[src/rtl/dmem_arbiter_if.sv]
// rtl/dmem_arbiter_if.sv - CPU, DMA and memory port bundle for dmem_arbiter
// slave is the arbiter's view; master is the requester/memory side.
interface dmem_arbiter_if #(
   parameter int AW = 16,
   parameter int DW = 16
);
   logic          cpu_req;
   logic          cpu_we;
   logic [AW-1:0] cpu_addr;
   logic [DW-1:0] cpu_wdata;
   logic          cpu_gnt;
   logic          cpu_stall;
   logic          cpu_rvalid;
   logic [DW-1:0] cpu_rdata;

   logic          dma_req;
   logic          dma_we;
   logic [AW-1:0] dma_addr;
   logic [DW-1:0] dma_wdata;
   logic          dma_lock;
   logic          dma_gnt;
   logic          dma_rvalid;
   logic [DW-1:0] dma_rdata;

   logic          mem_en;
   logic          mem_we;
   logic [AW-1:0] mem_addr;
   logic [DW-1:0] mem_wdata;
   logic [DW-1:0] mem_rdata;

   modport slave (
      input  cpu_req, cpu_we, cpu_addr, cpu_wdata,
      output cpu_gnt, cpu_stall, cpu_rvalid, cpu_rdata,
      input  dma_req, dma_we, dma_addr, dma_wdata, dma_lock,
      output dma_gnt, dma_rvalid, dma_rdata,
      output mem_en, mem_we, mem_addr, mem_wdata,
      input  mem_rdata
   );

   modport master (
      output cpu_req, cpu_we, cpu_addr, cpu_wdata,
      input  cpu_gnt, cpu_stall, cpu_rvalid, cpu_rdata,
      output dma_req, dma_we, dma_addr, dma_wdata, dma_lock,
      input  dma_gnt, dma_rvalid, dma_rdata,
      input  mem_en, mem_we, mem_addr, mem_wdata,
      output mem_rdata
   );
endinterface

[src/rtl/dmem_arbiter.sv]
// rtl/dmem_arbiter.sv - CPU/DMA arbiter for the single-port data memory
// Optional DMA starvation guard enabled by defining DMEM_ARB_STARVE_EN.
module dmem_arbiter #(
   parameter int AW           = 16,
   parameter int DW           = 16,
   parameter int STARVE_LIMIT = 4
) (
   input  logic          clk,
   input  logic          rst,
   dmem_arbiter_if.slave bus
);

   typedef enum logic {
      FREE       = 1'b0,
      DMA_LOCKED = 1'b1
   } ownState_t;

   ownState_t state;
   ownState_t stateNext;

   logic cpuWin;
   logic dmaWin;
   logic starveHit;
   logic rdPend;
   logic rdOwner;
   logic cpuRet;
   logic dmaRet;

`ifdef DMEM_ARB_STARVE_EN
   localparam int CW = $clog2(STARVE_LIMIT + 1);
   localparam logic [CW-1:0] LimitVal = CW'(STARVE_LIMIT);

   logic [CW-1:0] starveCnt;

   always_ff @(posedge clk or posedge rst) begin
      if (rst) begin
         starveCnt <= '0;
      end else if (!bus.dma_req || dmaWin) begin
         starveCnt <= '0;
      end else if (starveCnt != LimitVal) begin
         starveCnt <= starveCnt + 1'b1;
      end
   end

   assign starveHit = (starveCnt == LimitVal);
`else
   logic unusedStarveLimit;
   assign unusedStarveLimit = ^STARVE_LIMIT;
   assign starveHit         = 1'b0;
`endif

   always_ff @(posedge clk or posedge rst) begin
      if (rst) begin
         state <= FREE;
      end else begin
         state <= stateNext;
      end
   end

   // Grants stay low through reset so the memory never sees a stray strobe.
   always_comb begin
      stateNext = state;
      cpuWin    = 1'b0;
      dmaWin    = 1'b0;
      if (!rst) begin
         case (state)
            FREE: begin
               if (bus.dma_req && starveHit) begin
                  dmaWin = 1'b1;
               end else if (bus.cpu_req) begin
                  cpuWin = 1'b1;
               end else if (bus.dma_req) begin
                  dmaWin = 1'b1;
               end
               if (dmaWin && bus.dma_lock) begin
                  stateNext = DMA_LOCKED;
               end
            end
            DMA_LOCKED: begin
               // The release cycle still excludes the CPU; it competes from the next one.
               dmaWin = bus.dma_req;
               if (!bus.dma_lock) begin
                  stateNext = FREE;
               end
            end
            default: begin
               stateNext = FREE;
            end
         endcase
      end
   end

   assign bus.cpu_gnt   = cpuWin;
   assign bus.dma_gnt   = dmaWin;
   assign bus.cpu_stall = bus.cpu_req & ~cpuWin & ~rst;

   always_comb begin
      bus.mem_en    = 1'b0;
      bus.mem_we    = 1'b0;
      bus.mem_addr  = '0;
      bus.mem_wdata = '0;
      if (cpuWin) begin
         bus.mem_en    = 1'b1;
         bus.mem_we    = bus.cpu_we;
         bus.mem_addr  = bus.cpu_addr;
         bus.mem_wdata = bus.cpu_wdata;
      end else if (dmaWin) begin
         bus.mem_en    = 1'b1;
         bus.mem_we    = bus.dma_we;
         bus.mem_addr  = bus.dma_addr;
         bus.mem_wdata = bus.dma_wdata;
      end
   end

   always_ff @(posedge clk or posedge rst) begin
      if (rst) begin
         rdPend  <= 1'b0;
         rdOwner <= 1'b0;
      end else begin
         rdPend  <= (cpuWin & ~bus.cpu_we) | (dmaWin & ~bus.dma_we);
         rdOwner <= dmaWin;
      end
   end

   assign cpuRet = rdPend & ~rdOwner & ~rst;
   assign dmaRet = rdPend & rdOwner & ~rst;

   assign bus.cpu_rvalid = cpuRet;
   assign bus.dma_rvalid = dmaRet;
   assign bus.cpu_rdata  = cpuRet ? bus.mem_rdata : '0;
   assign bus.dma_rdata  = dmaRet ? bus.mem_rdata : '0;

endmodule

[src/flat_wrapper.sv]
// flat-port wrapper written by rule: the top's interface ports become plain ports
module dmem_arbiter_flat 
#(
   parameter int AW           = 16,
   parameter int DW           = 16,
   parameter int STARVE_LIMIT = 4
)
  (clk, rst, bus_cpu_req, bus_cpu_we, bus_cpu_addr, bus_cpu_wdata, bus_cpu_gnt, bus_cpu_stall, bus_cpu_rvalid, bus_cpu_rdata, bus_dma_req, bus_dma_we, bus_dma_addr, bus_dma_wdata, bus_dma_lock, bus_dma_gnt, bus_dma_rvalid, bus_dma_rdata, bus_mem_en, bus_mem_we, bus_mem_addr, bus_mem_wdata, bus_mem_rdata);
  dmem_arbiter_if #(.AW(AW), .DW(DW)) bus_i ();
  input  logic clk;
  input  logic rst;
  input wire logic [$bits(bus_i.cpu_req)-1:0] bus_cpu_req;
  input wire logic [$bits(bus_i.cpu_we)-1:0] bus_cpu_we;
  input wire logic [$bits(bus_i.cpu_addr)-1:0] bus_cpu_addr;
  input wire logic [$bits(bus_i.cpu_wdata)-1:0] bus_cpu_wdata;
  output wire logic [$bits(bus_i.cpu_gnt)-1:0] bus_cpu_gnt;
  output wire logic [$bits(bus_i.cpu_stall)-1:0] bus_cpu_stall;
  output wire logic [$bits(bus_i.cpu_rvalid)-1:0] bus_cpu_rvalid;
  output wire logic [$bits(bus_i.cpu_rdata)-1:0] bus_cpu_rdata;
  input wire logic [$bits(bus_i.dma_req)-1:0] bus_dma_req;
  input wire logic [$bits(bus_i.dma_we)-1:0] bus_dma_we;
  input wire logic [$bits(bus_i.dma_addr)-1:0] bus_dma_addr;
  input wire logic [$bits(bus_i.dma_wdata)-1:0] bus_dma_wdata;
  input wire logic [$bits(bus_i.dma_lock)-1:0] bus_dma_lock;
  output wire logic [$bits(bus_i.dma_gnt)-1:0] bus_dma_gnt;
  output wire logic [$bits(bus_i.dma_rvalid)-1:0] bus_dma_rvalid;
  output wire logic [$bits(bus_i.dma_rdata)-1:0] bus_dma_rdata;
  output wire logic [$bits(bus_i.mem_en)-1:0] bus_mem_en;
  output wire logic [$bits(bus_i.mem_we)-1:0] bus_mem_we;
  output wire logic [$bits(bus_i.mem_addr)-1:0] bus_mem_addr;
  output wire logic [$bits(bus_i.mem_wdata)-1:0] bus_mem_wdata;
  input wire logic [$bits(bus_i.mem_rdata)-1:0] bus_mem_rdata;
  assign bus_i.cpu_req = bus_cpu_req;
  assign bus_i.cpu_we = bus_cpu_we;
  assign bus_i.cpu_addr = bus_cpu_addr;
  assign bus_i.cpu_wdata = bus_cpu_wdata;
  assign bus_cpu_gnt = bus_i.cpu_gnt;
  assign bus_cpu_stall = bus_i.cpu_stall;
  assign bus_cpu_rvalid = bus_i.cpu_rvalid;
  assign bus_cpu_rdata = bus_i.cpu_rdata;
  assign bus_i.dma_req = bus_dma_req;
  assign bus_i.dma_we = bus_dma_we;
  assign bus_i.dma_addr = bus_dma_addr;
  assign bus_i.dma_wdata = bus_dma_wdata;
  assign bus_i.dma_lock = bus_dma_lock;
  assign bus_dma_gnt = bus_i.dma_gnt;
  assign bus_dma_rvalid = bus_i.dma_rvalid;
  assign bus_dma_rdata = bus_i.dma_rdata;
  assign bus_mem_en = bus_i.mem_en;
  assign bus_mem_we = bus_i.mem_we;
  assign bus_mem_addr = bus_i.mem_addr;
  assign bus_mem_wdata = bus_i.mem_wdata;
  assign bus_i.mem_rdata = bus_mem_rdata;
  dmem_arbiter #(.AW(AW), .DW(DW), .STARVE_LIMIT(STARVE_LIMIT)) u_core (.clk(clk), .rst(rst), .bus(bus_i));
endmodule
[config.mk]
export PLATFORM = ihp-sg13g2
export DESIGN_NAME = dmem_arbiter_flat
export DESIGN_NICKNAME = d
export VERILOG_FILES = /design/src/rtl/dmem_arbiter_if.sv /design/src/rtl/dmem_arbiter.sv /design/src/flat_wrapper.sv
export SDC_FILE = /design/constraint.sdc
export NUM_CORES = 1
export LEC_CHECK = 0
export BUFFER_PORTS_ARGS = -buffer_cell sg13g2_buf_2
export CORE_MARGIN = 35
export CORE_UTILIZATION = 37
export DETAILED_ROUTE_END_ITERATION = 16
export PLACE_DENSITY = 0.91
export SLEW_MARGIN = 20
export SYNTH_ARGS = -nofsm -noshare
export SYNTH_HDL_FRONTEND = slang
export SYNTH_SLANG_ARGS = --single-unit
[constraint.sdc]
create_clock -name clk -period 1.55 [get_ports clk]
set_clock_uncertainty 0.1 [all_clocks]
set_input_delay 0.0775 -clock clk [delete_from_list [all_inputs] [get_ports clk]]
set_output_delay 0.0775 -clock clk [all_outputs]
set_load 0.01 [all_outputs]
==> impl_metrics.json, run 1 <==
{
  "finalPower_uw": 459.7,
  "worstPathArrival_ns": 1.13,
  "fin_area_um2": 3099,
  "yosys_most_used_dff": "dfrbpq_1",
  "path_common_cell": "buf_1",
  "rsz0062_at_grt": "no",
  "ys_warn_count": 1,
  "p_leak_uw": 0.09692,
  "routed_wl_um": 10950,
  "cp_slowest_stage_delay_ns": 0.22,
  "core_um2": 4442,
  "cts_resized": 0,
  "cts_made_buffers": 3,
  "drt-initial-drc-count": 164,
  "cts_tree": "built",
  "overflow": 0,
  "clk_path_buf_depth": 2,
  "finalCriticalPeriod_ns": 1.310,
  "grt_pass1_vias": 1596,
  "row_count": 17,
  "setup_viol": 0,
  "setup_tns_ns": 0,
  "ys_top_cells_by_area": "a21oi_1 19%, and2_1 17%, nand3_1 17%",
  "path_cells": "nand2b_1 > buf_1 > buf_1 > nand3_1 > a21oi_1 > buf_2",
  "synth_area_um2": 1771,
  "n_tap_cell": 0,
  "cap_violations": 0,
  "synth_fp_nets": 259,
  "cp_max_fo": 8,
  "timing.final.crit_share": 0.8455,
  "yosysTopAreaCell": "a21oi_1",
  "vias": 1696,
  "drv_fanout": 0,
  "min_path_type": "in2reg",
  "drtAntennaViolNets": 0,
  "die_w_um": 139.2,
  "io_buffers": 157,
  "slew_headroom": 0.9310,
  "tightestPinTransition_ns": 0.1731,
  "powerDensity_nw_per_um2": 148.3,
  "start_kind": "register",
  "fin_cells": 340,
  "fin_nets": 428,
  "grt_max_degree": 9,
  "hold_buffers": 0,
  "hpwl_um": 10100,
  "worstPathBufferInverterCount": 3,
  "whs_ns": 0.01949,
  "synthDistinctLibCells": 17,
  "io_pins": 158,
  "syn_avg_cell_area_um2": 10.30,
  "drc_errors": 0,
  "cpLargestDelayFamily": "buffers and inverters",
  "ir_worst_vdd_mv": 1.044,
  "hold_violations": 0,
  "grt_pass1_wl_um": 14260,
  "fmax_mhz": 763.1,
  "area_delta_synth_final_pct": 75.00,
  "dr.pass1.iters": 4,
  "avgViaCountPerCell": 4.988,
  "cp-end-kind": "output port",
  "clock_sinks": 3,
  "antenna_found_initial": 0,
  "status": "completed",
  "drive_gt1_frac": 0.4765,
  "clk_pin_slew_ns": 0.03,
  "start_util": 0.3987,
  "crit_required_ns": 1.37,
  "synth-seq-area-share": 0.08299,
  "slew_violations": 0,
  "grt_usage": 0.07118,
  "root_buffer": "buf_2",
  "ys_seq_elements": 3,
  "slowest_stage": "dfrbpq_1",
  "die_area_um2": 19370,
  "htree_num_levels": 1,
  "syn_inst": 172,
  "n_antenna_cell": 0,
  "wl_per_cell_um": 32.21,
  "yosysMostFrequentCell": "a21oi_1",
  "dieHeight_um": 139.2,
  "clock_latency_ns": 0.14,
  "gp_congestion": 0.6149,
  "post_dp_cell_area_um2": 3066,
  "dp.cells": 336,
  "worst-setup-path-type": "reg2out",
  "postCtsSetupRepairBufs": 0,
  "synth_common_cells": "37 x a21oi_1, 33 x and2_1, 33 x nand2_1, 33 x nand3_1, 10 x buf_8",
  "synth.top_cell.area_share": 0.1895
}
## worst register-to-register path, delay by kind of cell (launching register included)
family	cells	stage delay (ns)
buf+inv	1	0.14
simple gates	2	0.29
flops	1	0.21
## where the power goes
part           switching (µW)  internal (µW)  total, µW
clock                    25.7           39.6       65.4
combinational             142            136        279
sequential               3.54            112        115
## logic make-up after synthesis
group                  count (synthesis)  synth area share
and+or+nand+nor                      108            0.5297
AOI/OAI and AO/OA                     37            0.1895
buffers and inverters                 24            0.1977
DFF                                    3           0.08299
## path summary, 6_finish.rpt
path                       cells after the start  slack [ns]           endpoint         start
max                                            6        0.24  bus_mem_wdata[13]  u_core.state
min                                            3        0.02       u_core.state  bus_dma_lock
max reg2reg                                    3        0.70     u_core.rdOwner  u_core.state
min reg2reg                                    2        0.24       u_core.state  u_core.state
max in group asynchronous                      2        1.12       u_core.state           rst
min in group asynchronous                      2        0.21     u_core.rdOwner           rst
## per-layer routing
metal   GRT usage  routed length [µm]  vias up
Metal2     0.1737                5540      756
Metal3     0.1167                5107       35
Metal5          0                   0        -
Metal1          -                   -      905
Metal4          0                 305        0
## cell usage in the layout, fill, tap and decap left out
master,netlist,layout
inv_4,1,1
buf_1,3,26
nor2b_1,2,2
nor3_1,1,1
nand2_1,33,33
and3_1,2,2
dfrbpq_1,3,3
inv_1,4,5
buf_2,5,160
nand3b_1,1,1
nand2b_1,2,2
a21oi_1,37,37
nand3_1,33,33
and2_1,33,33
nor3_2,1,1
## state kept, by name, summed over array words and instances (netlist names)
register	cells
u_core.rdOwner	1
u_core.state	1
u_core.rdPend	1
## layout make-up
type                    count  area, µm²
inverters                   5      32.66
multi-input cells         145       1274
clock buffers               3      27.22
flip-flops and latches      3      147.0
repair buffers            183       1613
clock inverters             1      5.443
fillers                   290       1343
## per-stage QoR
| stage | util | worst slack (ns) |
|---|---|---|
| 2_1_floorplan | - | 0.7331 |
| 3_3_place_gp | 0.6904 | 0.4417 |
| 3_5_place_dp | 0.6904 | 0.3959 |
| 4_1_cts | 0.6977 | 0.2315 |
| 5_1_grt | 0.6977 | 0.1322 |
| 6_report | 0.6977 | 0.2395 |
(Power assumes the default switching activity.)
==> inputs of run 2 (changes only) <==
- ABC_AREA: not set -> 1
- CORE_UTILIZATION: 37 -> 32
- PLACE_DENSITY: 0.91 -> 0.82
- clock period: 1.55 -> 1.2 ns (I/O delays scaled with it)
==> impl_metrics.json, run 2 <==
{
  "status": "completed",
  "cts_tree": "built",
  "ir_worst_vdd_mv": 3.601,
  "cp_max_fo": 8,
  "htree_num_levels": 1,
  "clk_pin_slew_ns": 0.03,
  "row_count": 19,
  "io_pins": 158,
  "syn_inst": 194,
  "drc_errors": 0,
  "layout_common_cells": "158 x buf_2, 70 x nand3_1, 37 x nand2_1, 29 x nor2_1, 25 x inv_1",
  "dieHeight_um": 146.3,
  "whs_ns": 0.01420,
  "slew_headroom": 0.9062,
  "slew_violations": 0,
  "grt_max_degree": 9,
  "drive_gt1_frac": 0.4820,
  "dr.pass1.iters": 4,
  "cts_resized": 0,
  "clock_latency_ns": 0.16,
  "grt_usage": 0.06385,
  "area_delta_synth_final_pct": 71.50,
  "tightestPinTransition_ns": 0.2351,
  "yosysMostFrequentCell": "nand3_1",
  "gp_congestion": 0.6046,
  "ys_top_cells_by_area": "nand3_1 34%, buf_8 15%, nand2_1 15%",
  "wl_metal2_um": 5854,
  "reg_top3": "u_core.rdOwner x1, u_core.rdPend x1, u_core.state x1",
  "io_buffers": 157,
  "synth-seq-area-share": 0.07879,
  "grt_pass1_vias": 1645,
  "post-route-util": 0.5873,
  "finalCriticalPeriod_ns": 1.081,
  "syn_avg_cell_area_um2": 9.614,
  "switching_share": 0.3537,
  "n_tap_cell": 0,
  "post_dp_cell_area_um2": 3130,
  "antenna_found_initial": 0,
  "cts_made_buffers": 3,
  "p_leak_uw": 0.1609,
  "combPwrFrac": 0.562,
  "start_kind": "register",
  "fin_cells": 361,
  "ys_warn_count": 1,
  "clock_sinks": 3,
  "dp.cells": 357,
  "cp-end-kind": "output port",
  "p_sw_uw": 222.9,
  "wl_per_cell_um": 30.09,
  "crit_required_ns": 1.04,
  "p_int_uw": 407.1,
  "hold_violations": 0,
  "cap_violations": 0,
  "dr.max_layer_used": "Metal4",
  "die_area_um2": 21420,
  "yosysTopAreaCell": "nand3_1",
  "drv_fanout": 0,
  "pwr-share-seq": 0.231,
  "yosys_most_used_dff": "dfrbpq_1",
  "synth_common_cells": "70 x nand3_1, 38 x nand2_1, 29 x nor2_1, 24 x inv_1, 12 x buf_8",
  "vias": 1679,
  "synthDistinctLibCells": 13,
  "wl_metal4_um": 165,
  "n_antenna_cell": 0,
  "overflow": 0,
  "rsz0062_at_grt": "no",
  "fin_area_um2": 3199,
  "worstPathArrival_ns": 0.92,
  "avgViaCountPerCell": 4.651,
  "fmax_mhz": 924.7,
  "fin_nets": 449,
  "setup_viol": 0,
  "powerDensity_nw_per_um2": 197.0,
  "clk_path_buf_depth": 2,
  "hpwl_um": 9999,
  "worst-setup-path-type": "reg2out",
  "min_path_type": "in2reg",
  "root_buffer": "buf_4",
  "final_common_cell": "buf_2",
  "drt-initial-drc-count": 121,
  "core_um2": 5447,
  "synth_fp_nets": 281,
  "synth_area_um2": 1865,
  "grt_pass1_wl_um": 14250,
  "start_util": 0.3424,
  "setup_tns_ns": 0,
  "postCtsSetupRepairBufs": 0,
  "die_w_um": 146.3,
  "timing.final.crit_share": 0.9012,
  "synth.top_cell.area_share": 0.3405,
  "drtAntennaViolNets": 0,
  "ys_seq_elements": 3,
  "route.metal3.wl_um": 4842,
  "hold_buffers": 0,
  "power_frac_clock": 0.207,
  "routed_wl_um": 10860
}
==> run 2: changes by cell type in the layout (fill, tap and decap cells not counted), sizes merged, moves of 2 or more <==
cell	before	now
nor2b	2	0
buf	186	184
nor2	0	36
inv	6	28
nand3	33	70
and2	33	0
nand2b	2	0
nand2	33	38
and3	2	0
a21oi	37	0
==> run 2: critical path, cell delays in order, from the launching register on <==
cell and delay, ns:
dfrbpq_1 0.20, inv_1 0.06, nand2_2 0.07, buf_8 0.09, buf_4 0.11, nand3_1 0.08, nand2_1 0.06, buf_2 0.09
==> run 2: power by group through the flow <==
stage                     Sequential [µW]  Combinational (µW)  Clock [µW]
after CTS                             145                 352         132
after floorplan                       146                 189           0
after global placement                146                 346           0
after global routing                  146                 386         140
after detailed placement              146                 351           0
final                                 145                 354         131
==> run 2: worst paths after layout <==
check / startpoint / slack (ns) / depth (start not counted) / end
min in group asynchronous: rst / 0.22 / 3 / u_core.state
min reg2reg: u_core.state / 0.23 / 2 / u_core.state
max reg2reg: u_core.state / 0.35 / 5 / u_core.rdPend
min: bus_dma_we / 0.01 / 4 / u_core.rdPend
max in group asynchronous: rst / 0.57 / 4 / u_core.rdOwner
max: u_core.state / 0.12 / 7 / bus_mem_wdata[6]
==> run 2: kinds of logic after synthesis <==
kind of cell           share of synthesized area
AND/OR/NAND/NOR                           0.6469
flip-flops                               0.07879
AO/OA/AOI/OAI                           0.004864
buffers and inverters                     0.2695
==> run 2: area by class of cell <==
type,instances,area (µm²)
fillers,349,2248
inverters,27,159.7
clock inverters,1,5.443
repair buffers,181,1624
flip-flops and latches,3,147.0
multi-input cells,146,1219
clock buffers,3,43.55
==> run 2: through the flow <==
stage	power, µW	worst slack (ns)
6_report	630.1	0.1185
5_1_grt	671.7	0.03911
4_1_cts	629.9	0.03589
3_5_place_dp	497.8	0.2067
3_3_place_gp	492.0	0.2282
2_1_floorplan	334.8	0.4399
==> run 2: routing by layer <==
| layer | GRT usage | vias up |
|---|---|---|
| Metal1 | - | 949 |
| Metal4 | 0 | 0 |
| Metal3 | 0.1019 | 14 |
| Metal2 | 0.1593 | 716 |
| Metal5 | 0 | - |
==> inputs of run 3 (changes only) <==
- CELL_PAD_IN_SITES_DETAIL_PLACEMENT: not set -> 0
- CELL_PAD_IN_SITES_GLOBAL_PLACEMENT: not set -> 1
- CORE_ASPECT_RATIO: not set -> 1.75
- CORE_UTILIZATION: 32 -> 19
- PLACE_DENSITY: 0.82 -> 0.81
- clock period: 1.2 -> 0.9 ns (I/O delays scaled with it)
==> impl_metrics.json, run 3 (synthesized netlist as in run 2, its figures left out) <==
{
  "gp_congestion": 0.6273,
  "min_path_type": "in2reg",
  "setup_viol": 68,
  "start_kind": "register",
  "htree_num_levels": 1,
  "clock_latency_ns": 0.15,
  "clock_sinks": 3,
  "routed_wl_um": 12480,
  "clk_path_buf_depth": 2,
  "dieHeight_um": 201.1,
  "avgViaCountPerCell": 4.783,
  "grt_pass1_vias": 1795,
  "clk_pin_slew_ns": 0.03,
  "cp-end-kind": "output port",
  "finalPower_uw": 987.5,
  "n_tap_cell": 0,
  "dr.pass1.iters": 4,
  "fin_nets": 470,
  "drive_gt1_frac": 0.6204,
  "reg_top3": "u_core.rdOwner x1, u_core.rdPend x1, u_core.state x1",
  "route.metal3.wl_um": 5964,
  "overflow": 0,
  "slew_violations": 0,
  "die_w_um": 144.9,
  "worst-setup-path-type": "reg2out",
  "cp_max_fo": 7,
  "crit_required_ns": 0.75,
  "r2r_start": "u_core.state",
  "violations": "setup timing",
  "finalCriticalPeriod_ns": 0.9937,
  "hpwl_um": 10970,
  "grt_usage": 0.05406,
  "drv_fanout": 0,
  "wl_per_cell_um": 32.66,
  "wl_metal4_um": 230,
  "area_delta_synth_final_pct": 111.5,
  "cap_violations": 0,
  "drc_errors": 0,
  "setup_tns_ns": -3.414,
  "fmax_mhz": 1006,
  "rsz0062_at_grt": "yes",
  "reg2reg_depth": 6,
  "start_util": 0.2010,
  "min_from": "rst",
  "core_um2": 9281,
  "io_buffers": 157,
  "grt_max_degree": 9,
  "drt-initial-drc-count": 131,
  "slew_headroom": 0.9588,
  "post-route-util": 0.4250,
  "r2r_end": "u_core.state",
  "root_buffer": "buf_4",
  "p_leak_uw": 0.3704,
  "final_common_cell": "buf_2",
  "grt_pass1_wl_um": 16270,
  "layout_common_cells": "164 x buf_2, 70 x nand3_1, 36 x nand2_1, 34 x nor2_2, 22 x inv_1",
  "io_pins": 158,
  "rrSetupSlack_ns": 0.10,
  "powerDensity_nw_per_um2": 250.3,
  "worstPathArrival_ns": 0.85,
  "fin_ws_ns": -0.09373,
  "timing.final.crit_share": 1.104,
  "drtAntennaViolNets": 0,
  "tightestPinTransition_ns": 0.1033,
  "cts_tree": "built",
  "hold_violations": 0,
  "wl_metal2_um": 6281,
  "n_antenna_cell": 0,
  "antenna_found_initial": 0,
  "cts_made_buffers": 3,
  "row_count": 33,
  "endpoint": "bus_mem_addr[14]",
  "ir_worst_vdd_mv": 11.19,
  "die_area_um2": 29130,
  "vias": 1827,
  "status": "complete, but fails checks",
  "crit_path_start": "u_core.state",
  "nFillCells": 612
}
run 3: report_power, final:
| group | internal, µW | switching, µW | total (µW) |
|---|---|---|---|
| Sequential | 193 | 3.70 | 196 |
| Combinational | 339 | 282 | 621 |
| Clock | 124 | 45.3 | 170 |
| Total | 656 | 331 | 987 |
run 3: repair_timing:
item / CTS / global route
resized for setup: 59 / 16
endpoints found under the hold margin: 2 / 0
hold buffers: 3 / 0
endpoints found under the setup margin: 70 / 70
pin swaps: 19 / 7
setup buffers: 7 / 2
run 3: metrics by stage:
| stage | hold slack [ns] | instance area, µm² | setup slack (ns) | instances |
|---|---|---|---|---|
| finish | 0.05264 | 3945 | -0.09373 | 382 |
| global route | 0.07699 | 3945 | -0.1605 | 382 |
| CTS | 0.04484 | 3783 | -0.1002 | 380 |
| detailed placement | 0.1460 | 3329 | 0.009325 | 366 |
| global placement | 0.1411 | 3329 | 0.02724 | 366 |
| floorplan | 0.02930 | 1865 | 0.1483 | 194 |
run 3: worst min path at each step:
stage                               end  cells past startpoint  slack [ns]
after global placement     u_core.state                      3        0.14
after detailed placement   u_core.state                      3        0.15
after CTS                  u_core.state                      3        0.04
after floorplan           bus_cpu_stall                      1        0.03
final                      u_core.state                      3        0.05
after global routing       u_core.state                      3        0.08
run 3: cell type report:
class	instances	area, µm²	share of cell area
Timing Repair Buffer	202	2244	0.5690
Multi-Input combinational cell	146	1321	0.3349
Inverter	27	179.6	0.04554
Sequential cell	3	150.6	0.03818
Clock buffer	3	43.55	0.01104
Clock inverter	1	5.443	0.001380
run 3: worst max-delay path, stage by stage (launching register included):
cell and delay (ns):
dfrbpq_2 0.19, inv_1 0.05, nand2_2 0.08, buf_8 0.10
buf_2 0.08, nand3_1 0.04, nand2_1 0.06, buf_2 0.09
run 3: per-layer routing:
metal | share of wire | GRT usage
Metal2 | 0.50 | 0.1261
Metal3 | 0.48 | 0.09378
Metal4 | 0.018 | 0
Metal5 | 0 | 0
